### src/rtl/arm_multicycle_controller.sv
// arm_multicycle_controller: FSM-based control unit for the multicycle ARM
// datapath. Decodes cond/op/funct/Rd, holds the NZCV flags, evaluates the
// condition code once per instruction in DECODE and gates every write enable.
// Optional feature macro: ARM_CMP_EN (decode cmd=1010 with S=1 as CMP).
module arm_multicycle_controller (
    input  logic        clk,
    input  logic        reset,
    input  logic [19:0] Instr,
    input  logic [3:0]  ALUFlags,
    output logic        PCWrite,
    output logic        MemWrite,
    output logic        RegWrite,
    output logic        IRWrite,
    output logic        AdrSrc,
    output logic        ALUSrcA,
    output logic [1:0]  ALUSrcB,
    output logic [1:0]  ResultSrc,
    output logic [1:0]  RegSrc,
    output logic [1:0]  ImmSrc,
    output logic [1:0]  ALUControl,
    output logic [3:0]  State
);

    typedef enum logic [3:0] {
        S_FETCH    = 4'd0,
        S_DECODE   = 4'd1,
        S_MEMADR   = 4'd2,
        S_MEMRD    = 4'd3,
        S_MEMWB    = 4'd4,
        S_MEMWR    = 4'd5,
        S_EXECUTER = 4'd6,
        S_EXECUTEI = 4'd7,
        S_ALUWB    = 4'd8,
        S_BRANCH   = 4'd9
    } state_t;

    state_t      state_q, state_d, cur_s;
    logic [3:0]  flags_q, flags_d;
    logic        condex_q, condex_d;

    // Instruction fields, indexed relative to Instr[31:12]
    logic [3:0]  cond;
    logic [1:0]  op;
    logic [5:0]  funct;
    logic [3:0]  rd;
    logic [3:0]  cmd;
    logic        s_bit;
    logic        unused_rn;

    assign cond      = Instr[19:16];
    assign op        = Instr[15:14];
    assign funct     = Instr[13:8];
    assign rd        = Instr[3:0];
    assign cmd       = funct[4:1];
    assign s_bit     = funct[0];
    assign unused_rn = ^Instr[7:4];

    // While reset is held the outputs look like FETCH
    assign cur_s = reset ? S_FETCH : state_q;

    logic next_pc, branch, reg_w, mem_w, ir_w, alu_op;
    logic [1:0] dp_alc, dp_flagw, flag_w;
    logic dp_nowrite, no_write, cond_ok, pcs;

    // Condition-code evaluation against the held NZCV flags
    function automatic logic cond_holds(input logic [3:0] c, input logic [3:0] f);
        logic n, z, cf, v;
        {n, z, cf, v} = f;
        case (c)
            4'b0000: cond_holds = z;
            4'b0001: cond_holds = ~z;
            4'b0010: cond_holds = cf;
            4'b0011: cond_holds = ~cf;
            4'b0100: cond_holds = n;
            4'b0101: cond_holds = ~n;
            4'b0110: cond_holds = v;
            4'b0111: cond_holds = ~v;
            4'b1000: cond_holds = cf & ~z;
            4'b1001: cond_holds = ~(cf & ~z);
            4'b1010: cond_holds = (n == v);
            4'b1011: cond_holds = (n != v);
            4'b1100: cond_holds = ~z & (n == v);
            4'b1101: cond_holds = ~(~z & (n == v));
            4'b1110: cond_holds = 1'b1;
            default: cond_holds = 1'b0;
        endcase
    endfunction

    assign cond_ok = cond_holds(cond, flags_q);

    // Main decoder: per-state datapath selects and ungated enables, plus next state
    always_comb begin
        next_pc   = 1'b0;
        branch    = 1'b0;
        reg_w     = 1'b0;
        mem_w     = 1'b0;
        ir_w      = 1'b0;
        alu_op    = 1'b0;
        AdrSrc    = 1'b0;
        ALUSrcA   = 1'b0;
        ALUSrcB   = 2'b00;
        ResultSrc = 2'b00;
        state_d   = S_FETCH;
        case (cur_s)
            S_FETCH: begin
                ALUSrcA   = 1'b1;
                ALUSrcB   = 2'b10;
                ResultSrc = 2'b10;
                ir_w      = 1'b1;
                next_pc   = 1'b1;
                state_d   = S_DECODE;
            end
            S_DECODE: begin
                ALUSrcA   = 1'b1;
                ALUSrcB   = 2'b10;
                ResultSrc = 2'b10;
                case (op)
                    2'b00:   state_d = funct[5] ? S_EXECUTEI : S_EXECUTER;
                    2'b01:   state_d = S_MEMADR;
                    2'b10:   state_d = S_BRANCH;
                    default: state_d = S_FETCH;
                endcase
            end
            S_MEMADR: begin
                ALUSrcB = 2'b01;
                state_d = s_bit ? S_MEMRD : S_MEMWR;
            end
            S_MEMRD: begin
                AdrSrc  = 1'b1;
                state_d = S_MEMWB;
            end
            S_MEMWB: begin
                ResultSrc = 2'b01;
                reg_w     = 1'b1;
            end
            S_MEMWR: begin
                AdrSrc = 1'b1;
                mem_w  = 1'b1;
            end
            S_EXECUTER: begin
                alu_op  = 1'b1;
                state_d = S_ALUWB;
            end
            S_EXECUTEI: begin
                ALUSrcB = 2'b01;
                alu_op  = 1'b1;
                state_d = S_ALUWB;
            end
            S_ALUWB: begin
                reg_w = 1'b1;
            end
            S_BRANCH: begin
                ALUSrcB   = 2'b01;
                ResultSrc = 2'b10;
                branch    = 1'b1;
            end
            default: state_d = S_FETCH;
        endcase
    end

    // ALU decoder: operation, flag-write mask and register-write suppression
    always_comb begin
        dp_alc     = 2'b00;
        dp_flagw   = 2'b00;
        dp_nowrite = 1'b0;
        case (cmd)
            4'b0100: begin dp_alc = 2'b00; dp_flagw = {s_bit, s_bit}; end
            4'b0010: begin dp_alc = 2'b01; dp_flagw = {s_bit, s_bit}; end
            4'b0000: begin dp_alc = 2'b10; dp_flagw = {s_bit, 1'b0}; end
            4'b1100: begin dp_alc = 2'b11; dp_flagw = {s_bit, 1'b0}; end
`ifdef ARM_CMP_EN
            4'b1010: begin
                dp_nowrite = 1'b1;
                if (s_bit) begin
                    dp_alc   = 2'b01;
                    dp_flagw = 2'b11;
                end
            end
`endif
            default: dp_nowrite = 1'b1;
        endcase
    end

    assign ALUControl = alu_op ? dp_alc : 2'b00;
    assign flag_w     = alu_op ? dp_flagw : 2'b00;
    // Suppression must reach ALUWB, where the ALU decoder is no longer selected
    assign no_write   = (op == 2'b00) & dp_nowrite;

    // Next values of the flags (only on leaving EXECUTE) and the latched condition
    always_comb begin
        flags_d  = flags_q;
        condex_d = condex_q;
        if (state_q == S_EXECUTER || state_q == S_EXECUTEI) begin
            if (flag_w[1] & condex_q) flags_d[3:2] = ALUFlags[3:2];
            if (flag_w[0] & condex_q) flags_d[1:0] = ALUFlags[1:0];
        end
        if (state_q == S_DECODE) condex_d = cond_ok;
    end

    // State, flags and condition registers with synchronous reset
    always_ff @(posedge clk) begin
        if (reset) begin
            state_q  <= S_FETCH;
            flags_q  <= 4'b0000;
            condex_q <= 1'b0;
        end else begin
            state_q  <= state_d;
            flags_q  <= flags_d;
            condex_q <= condex_d;
        end
    end

    assign pcs        = branch | (reg_w & (rd == 4'd15));
    assign PCWrite    = ~reset & (next_pc | (pcs & condex_q));
    assign RegWrite   = ~reset & reg_w & condex_q & ~no_write;
    assign MemWrite   = ~reset & mem_w & condex_q;
    assign IRWrite    = ~reset & ir_w;
    assign RegSrc     = {op == 2'b01, op == 2'b10};
    assign ImmSrc     = op;
    assign State      = cur_s;

endmodule

### config.mk
export PLATFORM = ihp-sg13g2
export DESIGN_NAME = arm_multicycle_controller
export DESIGN_NICKNAME = d
export VERILOG_FILES = /design/src/rtl/arm_multicycle_controller.sv
export SDC_FILE = /design/constraint.sdc
export NUM_CORES = 1
export LEC_CHECK = 0
export BUFFER_PORTS_ARGS = -buffer_cell sg13g2_buf_2
export CORE_AREA = 18 18 81 84
export CTS_CLUSTER_DIAMETER = 100
export DETAILED_ROUTE_END_ITERATION = 10
export DIE_AREA = 0 0 99 102
export PLACE_DENSITY = 0.79
export SKIP_LAST_GASP = 1
export SLEW_MARGIN = 20
export SYNTH_ARGS = -nofsm -noshare
export SYNTH_HDL_FRONTEND = slang
export SYNTH_SLANG_ARGS = --single-unit
### constraint.sdc
create_clock -name clk -period 0.9 [get_ports clk]
set_input_delay 0 -clock clk [delete_from_list [all_inputs] [get_ports clk]]
set_output_delay 0 -clock clk [all_outputs]
set_load 0.01 [all_outputs]
==> After elaboration in Yosys (flattened, before gate mapping) <==
Index checks and enable logic that the tools add are counted.
{ "totals": {"reg_bits": 9, "output_inout_bits": 20, "word_cells": 98} }
{ "op_classes": {"n_eq_ne": 34, "muxes": 20, "bitwise_logic": 24, "n_reduce_logical": 16} }
{ "ops": {"columns": ["cell", "n"], "rows": [
  ["$eq A4 B3 Y1 const B", 11],
  ["$eq A4 B4 Y1 const B", 11],
  ["$eq A4 B2 Y1 const B", 5],
  ["$pmux W4 S5", 1],
  ["$pmux W1 S15", 1],
  ["$and A1 B1 Y1", 14],
  ["$eq A4 B1 Y1 const B", 3],
  ["$logic_not A4 Y1", 3],
  ["$pmux W2 S2", 3],
  ["$pmux W4 S3", 1],
  ["$reduce_or A2 Y1", 6],
  ["$mux W1", 9],
  ["$not A1 Y1", 8],
  ["$pmux W2 S3", 1],
  ["$reduce_or A3 Y1", 2],
  ["$mux W2", 2],
  ["$mux W4", 1],
  ["$reduce_and A2 Y1", 2],
  ["$reduce_or A4 Y1", 1],
  ["$mux W3", 1],
  ["$eq A2 B1 Y1 const B", 1],
  ["$eq A2 B2 Y1 const B", 1],
  ["$logic_not A2 Y1", 1],
  ["$or A1 B1 Y1", 2],
  ["3 further kinds", 3]
]} }

==> Longest topological paths before layout <==
Gate-level depths: netlist (run 1).
{ "logic_depth": {"depth_word": 9, "ltp_mapped": 6, "ltp_nobuf": 5} }

==> Worst setup path after synthesis (run 1) <==
OpenSTA, ideal clock, no wires.
{ "synth_timing": {"path_type": "register to register", "from": "reg state_q[3]", "to": "reg flags_q[1]", "setup_time_ns": 0.126, "arrival_ns": 0.771, "setup_slack_ns": 0.004, "path_stages_with_launch": 6, "path_buffers": 0, "path_cell_list": "dfrbpq_1 -> nor2_2 -> nand3_1 -> nor4_2 -> nand2b_1 -> a21oi_1"} }
{ "synth_between": {"elab_chain_cells": 7} }
{ "synth_rtl": {"columns": ["item", "line", "text"], "rows": [
  ["start, declared", "37", "state_t state_q, state_d, cur_s;"],
  ["start signal, assigned", "207", "state_q <= state_d;"],
  ["$mux W4", "59", "assign cur_s = reset ? S_FETCH : state_q;"],
  ["$eq A4 B3 Y1", "104", "case (cur_s)"],
  ["$reduce_or A2 Y1 (no line)", null, null],
  ["$mux W1", "104", null],
  ["$mux W2", "185", "assign flag_w = alu_op ? dp_flagw : 2'b00;"],
  ["$and A1 B1 Y1", "195", "if (flag_w[0] & condex_q) flags_d[1:0] = ALUFlags[1:0];"],
  ["$reduce_and A2 Y1 (no line) (*)", null, null],
  ["end signal, assigned", "208", "flags_q <= flags_d;"],
  ["end, declared", "38", "logic [3:0] flags_q, flags_d;"]
]} }
Mark *: on every way between the ends. The rest lies on a longest branch, timed or not.
A chain may end at the register's enable or synchronous reset.

==> Worst setup path in the final report (run 1) <==
{ "layout_timing": {"from": "reg state_q[3]", "to": "out PCWrite"} }
{ "layout_between": {"elab_chain_cells": 9} }
{ "layout_rtl": {"columns": ["item", "line", "text"], "rows": [
  ["$mux W4 (*)", "59", null],
  ["$eq A4 B4 Y1 or $eq A4 B3 Y1 (tied branches)", "104", null],
  ["$reduce_or A2 Y1 (no line)", null, null],
  ["$mux W1", "104", null],
  ["$and A1 B1 Y1", "213", "assign pcs = branch | (reg_w & (rd == 4'd15));"],
  ["$or A1 B1 Y1", "213", null],
  ["$and A1 B1 Y1", "214", "assign PCWrite = ~reset & (next_pc | (pcs & condex_q));"],
  ["$or A1 B1 Y1 (*)", "214", null],
  ["$and A1 B1 Y1 (*)", "214", null],
  ["end, declared", "10", "output logic PCWrite,"]
]} }
Marks and branches as above.

==> results.yml, run 1 <==
timing:
  maxSlewHeadroom_pct: 91.99
  finalSetupViolations: 14
  fmax_mhz: 984.4
  min_period_over_period_pct: 112.9
  finalCriticalPeriod_ps: 1016
  clock_skew_ps: 5.917
  hold_violations: 0
  grt_setup_unrepaired: "true"
  drv_fanout: 0
  worst_pin_slew_ps: 200.8
  final.setup.tns_ps: -1018
  slew_violations: 0
  timing.final.ws_setup_ps: -115.9
outcome:
  violations: "negative setup slack"
  run_status: "finished, violations left"
placement:
  gp_congestion: 0.5397
  place_worst_setup_slack_ps: -35.00
  hpwl_um: 3665
  port_buffers: 41
  place_area_um2: 2097
power:
  total_power_mw: 1.093
  ir_worst_vdd_v: 0.003545
  power.density_nw_per_um2: 428.6
  p_comb_share_pct: 32.2
  swShare_pct: 25.92
  clockPowerShare_pct: 15.6
  p_leak_nw: 109.2
  p_seq_share_pct: 52.2
  switchingPower_mw: 0.2832
  intPower_mw: 0.8093
grt:
  track_usage_pct: 6.831
  grt_max_degree: 9
  overflow: 0
  antenna_found_initial: 0
  grt_first_pass_wirelength_um: 7653
  grt_pass1_vias: 1172
synth:
  syn-cell-area_um2: 1620
  synthCells: 135
  ys.flop_type: "dfrbpq_1"
  synth_cell_types: 28
  ys_top_cells_by_area: "dfrbpq_1 (27%), a21oi_1 (7.8%), nor2b_1 (7.3%), nand2b_1 (6.2%), nor2_1 (5.8%)"
  yosysTopAreaCell: "dfrbpq_1"
  yosysTopAreaCellShare_pct: 27.21
  ys_seq_area_share_pct: 27.21
  avgSynthCellArea_um2: 12.00
  ys_warn_count: 1
  synth-seq-cells: 9
floorplanning:
  die_h_um: 102
  pin_count: 46
  die-area_um2: 10100
  core_um2: 4010
  die_w_um: 99
  start_util_pct: 40.41
  rows: 17
  tapCellCount: 0
critical_path:
  worstSetupEndpointType: "output port"
  critical_path_class: "register to output port"
  r2r_end: "flags_q[2]"
  crit_required_ps: 900
  arrival_ps: 1020
  r2r_cells: 6
  r2r_start: "state_q[3]"
  rrSetupSlack_ps: -110
  critical_path.startpoint_type: "register"
  worstPathMaxFanout: 2
clocking:
  cts-root-buf: "buf_2"
  h-tree-depth: 1
  cts_tree: "built"
  cts_buffers: 3
  clk_pin_slew_worst_paths_ps: 70
  clock_path_buffers: 2
  ctsHoldBuffers: 0
  cts.sinks: 9
  clk_latency_ps: 170
cells_and_area:
  fillers: 207
  final_cell_area_um2: 2549
  layout-drive-gt1-share_pct: 37.79
  n_antenna_cell: 0
  fin_util_pct: 63.57
  syn_to_final_growth_pct: 57.33
  finalNetCount: 244
flow_run:
  max-cap-violations: 0
worst_hold_path:
  hp-class: "primary input to register"
  holdPathEnd: "flags_q[3]"
  hold-path-cell-count: 3
  hp-start: "ALUFlags[3]"
routing:
  post_drt_wl_per_cell_um: 24.63
  vias_per_cell: 5.949
  first_pass_iters: 4
  drc: 0
  routed_wl_um: 5344
  antenna_left: 0
  drtIter0Drc: 153
  via_count: 1291
## through the flow
stage / hold slack [ps] / std cells
6_report: 9.291 / 217
5_1_grt: 1.076 / 217
4_1_cts: 11.86 / 205
3_5_place_dp: 164.9 / 190
3_3_place_gp: 159.4 / 190
2_1_floorplan: 35.26 / 143
## cell families (layout without fill, tap and decap cells)
| kind of cell | Yosys count | after routing | synth area share, % |
|---|---|---|---|
| and+or+nand+nor | 77 | 77 | 43.45 |
| muxes | 1 | 1 | 1.120 |
| AOI/OAI and AO/OA | 26 | 26 | 15.67 |
| DFF | 9 | 9 | 27.21 |
| buffers and inverters | 14 | 88 | 5.823 |
| other | 1 | 9 | 0.4480 |
| xor gates and xnor gates | 7 | 7 | 6.271 |
## power groups by stage
stage                     Sequential [mW]  Combinational [mW]  Clock, mW
after floorplan                     0.574               0.140          0
after global placement              0.574               0.240          0
after detailed placement            0.574               0.251          0
after CTS                           0.569               0.299      0.165
after global routing                0.570               0.383      0.190
final                               0.570               0.352      0.170
## cells in the final DEF (no fill, tap or decap), drive strengths merged, types with 2 or more instances in the layout
cell type,count
buf,82
a21oi,14
nor2,14
nor2b,13
nand2b,11
nand2,11
tiehi,9
dfrbpq,9
nor3,8
o21ai,6
inv,6
or2,5
nor4,5
nand3,4
xnor2,4
a22oi,3
xor2,3
a21o,2
nand4,2
## critical path, stage by stage (launching register included)
cell and delay, ps:
dfrbpq_2 210, nor2_2 70, nand3_1 100, buf_1 90
buf_2 90, nor3_2 70, nor2_1 40, a21oi_1 70
buf_2 100
## cell type report
| class | count | area (um^2) | area share (%) |
|---|---|---|---|
| Multi-Input combinational cell | 111 | 1179 | 46.26 |
| Timing Repair Buffer | 79 | 796.5 | 31.25 |
| Sequential cell | 9 | 448.2 | 17.58 |
| Tie cell | 9 | 65.32 | 2.562 |
| Clock buffer | 3 | 27.22 | 1.068 |
| Inverter | 5 | 27.22 | 1.068 |
| Clock inverter | 1 | 5.443 | 0.2135 |
## worst max-delay path by stage
stage | from | to | depth (start not counted)
finish | state_q[3] | PCWrite | 8
CTS | state_q[3] | PCWrite | 7
floorplan | state_q[3] | flags_q[1] | 5
detailed placement | state_q[3] | condex_q | 5
global placement | state_q[3] | condex_q | 5
global route | state_q[3] | ALUControl[1] | 7
## registers in the layout, summed over array words and instances (netlist names)
register and cells:
flags_q 4, state_q 4, condex_q 1
## layer usage
| metal | up-vias | wire length (um) | global-route usage, % |
|---|---|---|---|
| Metal5 | - | 21 | 0 |
| Metal4 | 4 | 489 | 0.9873 |
| Metal3 | 77 | 1864 | 8.027 |
| Metal2 | 590 | 2969 | 19.65 |
| Metal1 | 620 | - | - |
## what timing repair did
action,CTS,global route
setup buffers,11,13
setup endpoints to repair,17,20
gates resized for setup,27,13
pin swaps,12,10
## synth_stat cells, drive strengths merged (2+ instances only)
| master | number |
|---|---|
| a21o | 2 |
| dfrbpq | 9 |
| buf | 9 |
| xor2 | 3 |
| nor4 | 5 |
| inv | 5 |
| a21oi | 14 |
| xnor2 | 4 |
| nand2b | 11 |
| nor2b | 13 |
| or2 | 5 |
| nand3 | 4 |
| o21ai | 6 |
| a22oi | 3 |
| nand4 | 2 |
| nor3 | 8 |
| nand2 | 11 |
| nor2 | 14 |
(Power assumes the default switching activity.)
==> run 2: changes to the inputs <==
CTS_CLUSTER_SIZE = 7   (was unset)
PLACE_DENSITY = unset   (was 0.79)
PLACE_DENSITY_LB_ADDON = 0.15   (was unset)
==> run 2 against run 1 <==
Against the previous run:
- the run still ends with negative setup slack unresolved
- non-clock buffer count down 7
- die area unchanged
- largest power group unchanged
- critical path depth down 2
- design area down 2.8%
- highest routed layer is now Metal4
- largest cell class unchanged
==> results.yml, run 2 (synthesis gave the netlist of run 1 again) <==
routing:
  post_drt_wl_per_cell_um: 22.20
  vias_per_cell: 5.543
  first_pass_iters: 4
  routed_wl_um: 4661
  drtIter0Drc: 90
  via_count: 1164
  antenna_left: 0
  drc: 0
cells_and_area:
  final_cell_area_um2: 2477
  syn_to_final_growth_pct: 52.86
  layout-drive-gt1-share_pct: 37.62
  n_antenna_cell: 0
  fillers: 220
  mostFrequentLayoutCell: "buf_2"
  seqCellArea_um2: 450.0
  top_regs: "flags_q: 4 flops, state_q: 4 flops, condex_q: 1 flops"
  finalNetCount: 237
  stdcell_count: 210
  multi_input_area_um2: 1185
  fin_util_pct: 61.76
  final_cell_mix: "buf_2 (47), buf_1 (21), a21oi_1 (12), nor2b_1 (11), nor2_1 (11)"
timing:
  finalSetupViolations: 10
  hold_violations: 0
  final.setup.tns_ps: -402.9
  maxSlewHeadroom_pct: 92.48
  finalCriticalPeriod_ps: 972.1
  min_period_over_period_pct: 108.0
  drv_fanout: 0
  grt_setup_unrepaired: "true"
  hold_slack_ps: 12.17
  clock_skew_ps: 2.425
  slew_violations: 0
  timing.final.ws_setup_ps: -72.14
  fmax_mhz: 1029
  worst_pin_slew_ps: 188.6
power:
  intPower_mw: 0.7950
  p_comb_share_pct: 30.5
  switchingPower_mw: 0.2628
  total_power_mw: 1.058
  power.density_nw_per_um2: 427.1
  clockPowerShare_pct: 15.7
  p_leak_nw: 111.8
  p_seq_share_pct: 53.8
  ir_worst_vdd_v: 0.004450
  swShare_pct: 24.84
clocking:
  cts_buffers: 3
  h-tree-depth: 1
  cts-root-buf: "buf_2"
  cts_tree: "built"
  cts.sinks: 9
  clock_path_buffers: 2
  clk_latency_ps: 160
  clk_pin_slew_worst_paths_ps: 60
  ctsHoldBuffers: 0
floorplanning:
  die_w_um: 99
  core_um2: 4010
  start_util_pct: 40.41
  pin_count: 46
  die_h_um: 102
  rows: 17
  die-area_um2: 10100
  tapCellCount: 0
critical_path:
  crit_path_end: "ALUSrcB[0]"
  rrSetupSlack_ps: -70
  r2r_start: "state_q[3]"
  crit_required_ps: 900
  r2r_end: "flags_q[1]"
  critical_path.startpoint_type: "register"
  cp-startpoint: "state_q[1]"
  r2r_cells: 6
  worstPathMaxFanout: 3
  critical_path_class: "register to output port"
  worstSetupEndpointType: "output port"
  arrival_ps: 970
placement:
  gp_congestion: 0.5425
  hpwl_um: 3588
  dpl.cell_count: 193
  place_worst_setup_slack_ps: -84.80
  place_area_um2: 2119
  port_buffers: 41
flow_run:
  max-cap-violations: 0
grt:
  overflow: 0
  grt_pass1_vias: 1161
  grt_max_degree: 9
  track_usage_pct: 6.404
  grt_first_pass_wirelength_um: 7135
  antenna_found_initial: 0
worst_hold_path:
  hp-class: "primary input to register"
outcome:
  run_status: "finished, violations left"
  violations: "negative setup slack"
-- run 2: cell type report --
| class | count | area share (%) |
|---|---|---|
| clock inverter | 1 | 0.2198 |
| timing repair buffer | 72 | 28.94 |
| sequential | 9 | 18.17 |
| clock buffer | 3 | 1.099 |
| inverter | 5 | 1.099 |
| tie | 9 | 2.637 |
| multi-input combinational | 111 | 47.84 |
-- run 2: critical path, cell delays in order, from the launching register on --
cell and delay [ps]:
dfrbpq_2 210, buf_8 80, nor2b_2 130, nand2b_1 80, a21o_1 130, a21oi_2 70, buf_2 100
-- run 2: metal layers --
layer   GRT usage, %  wire length [um]
Metal2         17.96              2670
Metal3         8.621              1793
Metal4             0               196
Metal5             0                 0
-- run 2: power by group through the flow --
stage	Clock [mW]	Sequential, mW	Combinational [mW]
after floorplan	0	0.574	0.140
after global placement	0	0.573	0.247
after detailed placement	0	0.573	0.251
after CTS	0.167	0.570	0.298
after global routing	0.186	0.569	0.352
final	0.166	0.569	0.323
-- run 2: worst min path at each step --
stage / start / end / slack [ps] / cells past startpoint
2_1_floorplan: Instr[15] / RegSrc[1] / 40 / 1
3_3_place_gp: Instr[14] / ImmSrc[0] / 160 / 2
3_5_place_dp: Instr[14] / ImmSrc[0] / 170 / 2
4_1_cts: ALUFlags[2] / flags_q[2] / 9 / 3
5_1_grt: ALUFlags[2] / flags_q[2] / 3 / 3
6_report: ALUFlags[2] / flags_q[2] / 10 / 3
-- run 2: timing repair --
action	4_1_cts	5_1_grt
pin swaps	14	9
setup buffers	7	7
gates resized for setup	31	5
setup endpoints to repair	15	16
==> run 3: changes to the inputs <==
CELL_PAD_IN_SITES_DETAIL_PLACEMENT = 2   (was unset)
CELL_PAD_IN_SITES_GLOBAL_PLACEMENT = 2   (was unset)
CORE_AREA = unset   (was 18 18 81 84)
CORE_MARGIN = 18   (was unset)
CORE_UTILIZATION = 27   (was unset)
DIE_AREA = unset   (was 0 0 99 102)
clock period = 1.1 ns   (was 0.9 ns; I/O delays follow)
==> run 3 against run 2 <==
Against the previous run:
- the run now ends clean
- worst setup slack better by 140 ps
- combinational power is 31% lower
- die area is 27% higher
- critical endpoint is now flags_q[1]
- highest routed layer unchanged
==> results.yml, run 3 (synthesis gave the netlist of run 1 again) <==
placement:
  gp_congestion: 0.5318
  place_worst_setup_slack_ps: 66.37
  port_buffers: 41
  hpwl_um: 3928
timing:
  final.setup.tns_ps: 0
  slew_violations: 0
  min_period_over_period_pct: 93.91
  worst_pin_slew_ps: 217.1
  timing.final.ws_setup_ps: 66.94
  finalSetupViolations: 0
  grt_setup_unrepaired: "true"
  finalCriticalPeriod_ps: 1033
  maxSlewHeadroom_pct: 91.34
  hold_violations: 0
  fmax_mhz: 968.0
  drv_fanout: 0
  clock_skew_ps: 1.022
clocking:
  clk_latency_ps: 170
  clock_path_buffers: 2
  cts_tree: "built"
  clk_pin_slew_worst_paths_ps: 40
  cts.sinks: 9
  cts-root-buf: "buf_4"
  h-tree-depth: 1
  cts_buffers: 3
floorplanning:
  die_h_um: 113.5
  core_um2: 5806
  tapCellCount: 0
  rows: 20
  die_w_um: 113.5
  die-area_um2: 12870
  pin_count: 46
  start_util_pct: 27.91
grt:
  grt.busiest_layer: "Metal2"
  use_metal2_pct: 15.87
  global_route.usage.metal3_pct: 6.449
  track_usage_pct: 5.281
  overflow: 0
  grtUsagemetal4_pct: 0
  antenna_found_initial: 0
  grt_max_degree: 9
  grt_first_pass_wirelength_um: 7408
  grt_pass1_vias: 1144
critical_path:
  rrSetupSlack_ps: 70
  worstPathCellList: "nor2_2 -> nand3_1 -> buf_1 -> nor4_2 -> nand2b_1 -> a21oi_1"
  worstPathMaxFanout: 4
  r2r_start: "state_q[3]"
  crit_required_ps: 1150
  r2r_end: "flags_q[1]"
  worstSetupEndpointType: "register"
  slowest_stage: "nor4_2"
  critical_path.startpoint_type: "register"
  cp_slowest_stage_delay_ps: 220
  critical_path_class: "register to register"
  arrival_ps: 1080
  r2r_cells: 6
power:
  power.density_nw_per_um2: 392.5
  p_leak_nw: 223.1
  ir_worst_vdd_v: 0.001439
flow_run:
  max-cap-violations: 0
cells_and_area:
  top_regs: "flags_q: 4 flops, state_q: 4 flops, condex_q: 1 flops"
  mostFrequentLayoutCell: "buf_2"
  layout-drive-gt1-share_pct: 30.77
  finalNetCount: 222
  final_cell_mix: "buf_2 (43), a21oi_1 (13), nor2_1 (13), nor2b_1 (11), nand2b_1 (11)"
  n_antenna_cell: 0
  syn_to_final_growth_pct: 37.63
routing:
  post_drt_wl_per_cell_um: 24.34
  routed_wl_um: 4747
  drtIter0Drc: 68
  drc: 0
  via_count: 1083
  vias_per_cell: 5.554
  first_pass_iters: 4
  antenna_left: 0
worst_hold_path:
  hp-start: "ALUFlags[2]"
  holdPathEnd: "flags_q[2]"
  hp-class: "primary input to register"
  hold-path-cell-count: 3
outcome:
  run_status: "finished clean"
-- run 3: worst max path at each step --
| stage | start | endpoint | slack [ps] | cells past startpoint |
|---|---|---|---|---|
| floorplan | state_q[3] | flags_q[1] | 200 | 5 |
| global placement | state_q[2] | condex_q | 110 | 5 |
| detailed placement | state_q[3] | flags_q[3] | 70 | 5 |
| CTS | state_q[0] | PCWrite | 6 | 7 |
| global route | state_q[0] | PCWrite | -20 | 7 |
| finish | state_q[3] | flags_q[1] | 70 | 6 |
-- run 3: worst max-delay path, delay by kind of cell (launching register included) --
kind,cells,cell delay [ps]
AOI/OAI and AO/OA,1,60
and+or+nand+nor,4,560
buffers and inverters,1,110
DFF,1,180
-- run 3: area by class of cell --
cell class                 count  area [um^2]
clock buffer                   3        43.55
clock inverter                 1        5.443
fill                         440         3576
inverter                       5        27.22
multi-input combinational    111         1112
sequential                     9        444.5
tie                            9        65.32
timing repair buffer          57        531.6
-- run 3: timing repair --
item	CTS	global route
endpoints found under the hold margin	1	1
setup buffers	0	3
cloned	0	0
gates resized for setup	5	10
hold buffers	1	1
setup endpoints to repair	4	9
pin swaps	0	3
-- run 3: per-stage QoR --
step	hold slack (ps)	area, um^2	instances	util [%]	power [mW]
after floorplan	35.26	1678	143	-	0.5839
after global placement	161.4	2065	186	35.56	0.6685
after detailed placement	165.7	2065	186	35.56	0.6735
after CTS	2.939	2152	191	37.06	0.8645
after global routing	8.704	2230	195	38.41	0.9190
final	6.793	2230	195	38.41	0.8752
-- run 3: power by group --
group          internal [mW]  switching (mW)
logic                  0.107           0.115
clock network          0.103          0.0822
registers              0.460         0.00734
total                  0.671           0.204
-- run 3: metal layers --
layer   vias to the layer above  routed length (um)  part of all wire, %
Metal1                      573                   -                    -
Metal2                      504                2958                   62
Metal3                        6                1745                   37
Metal4                        0                  43                 0.91
Metal5                        -                   0                    0
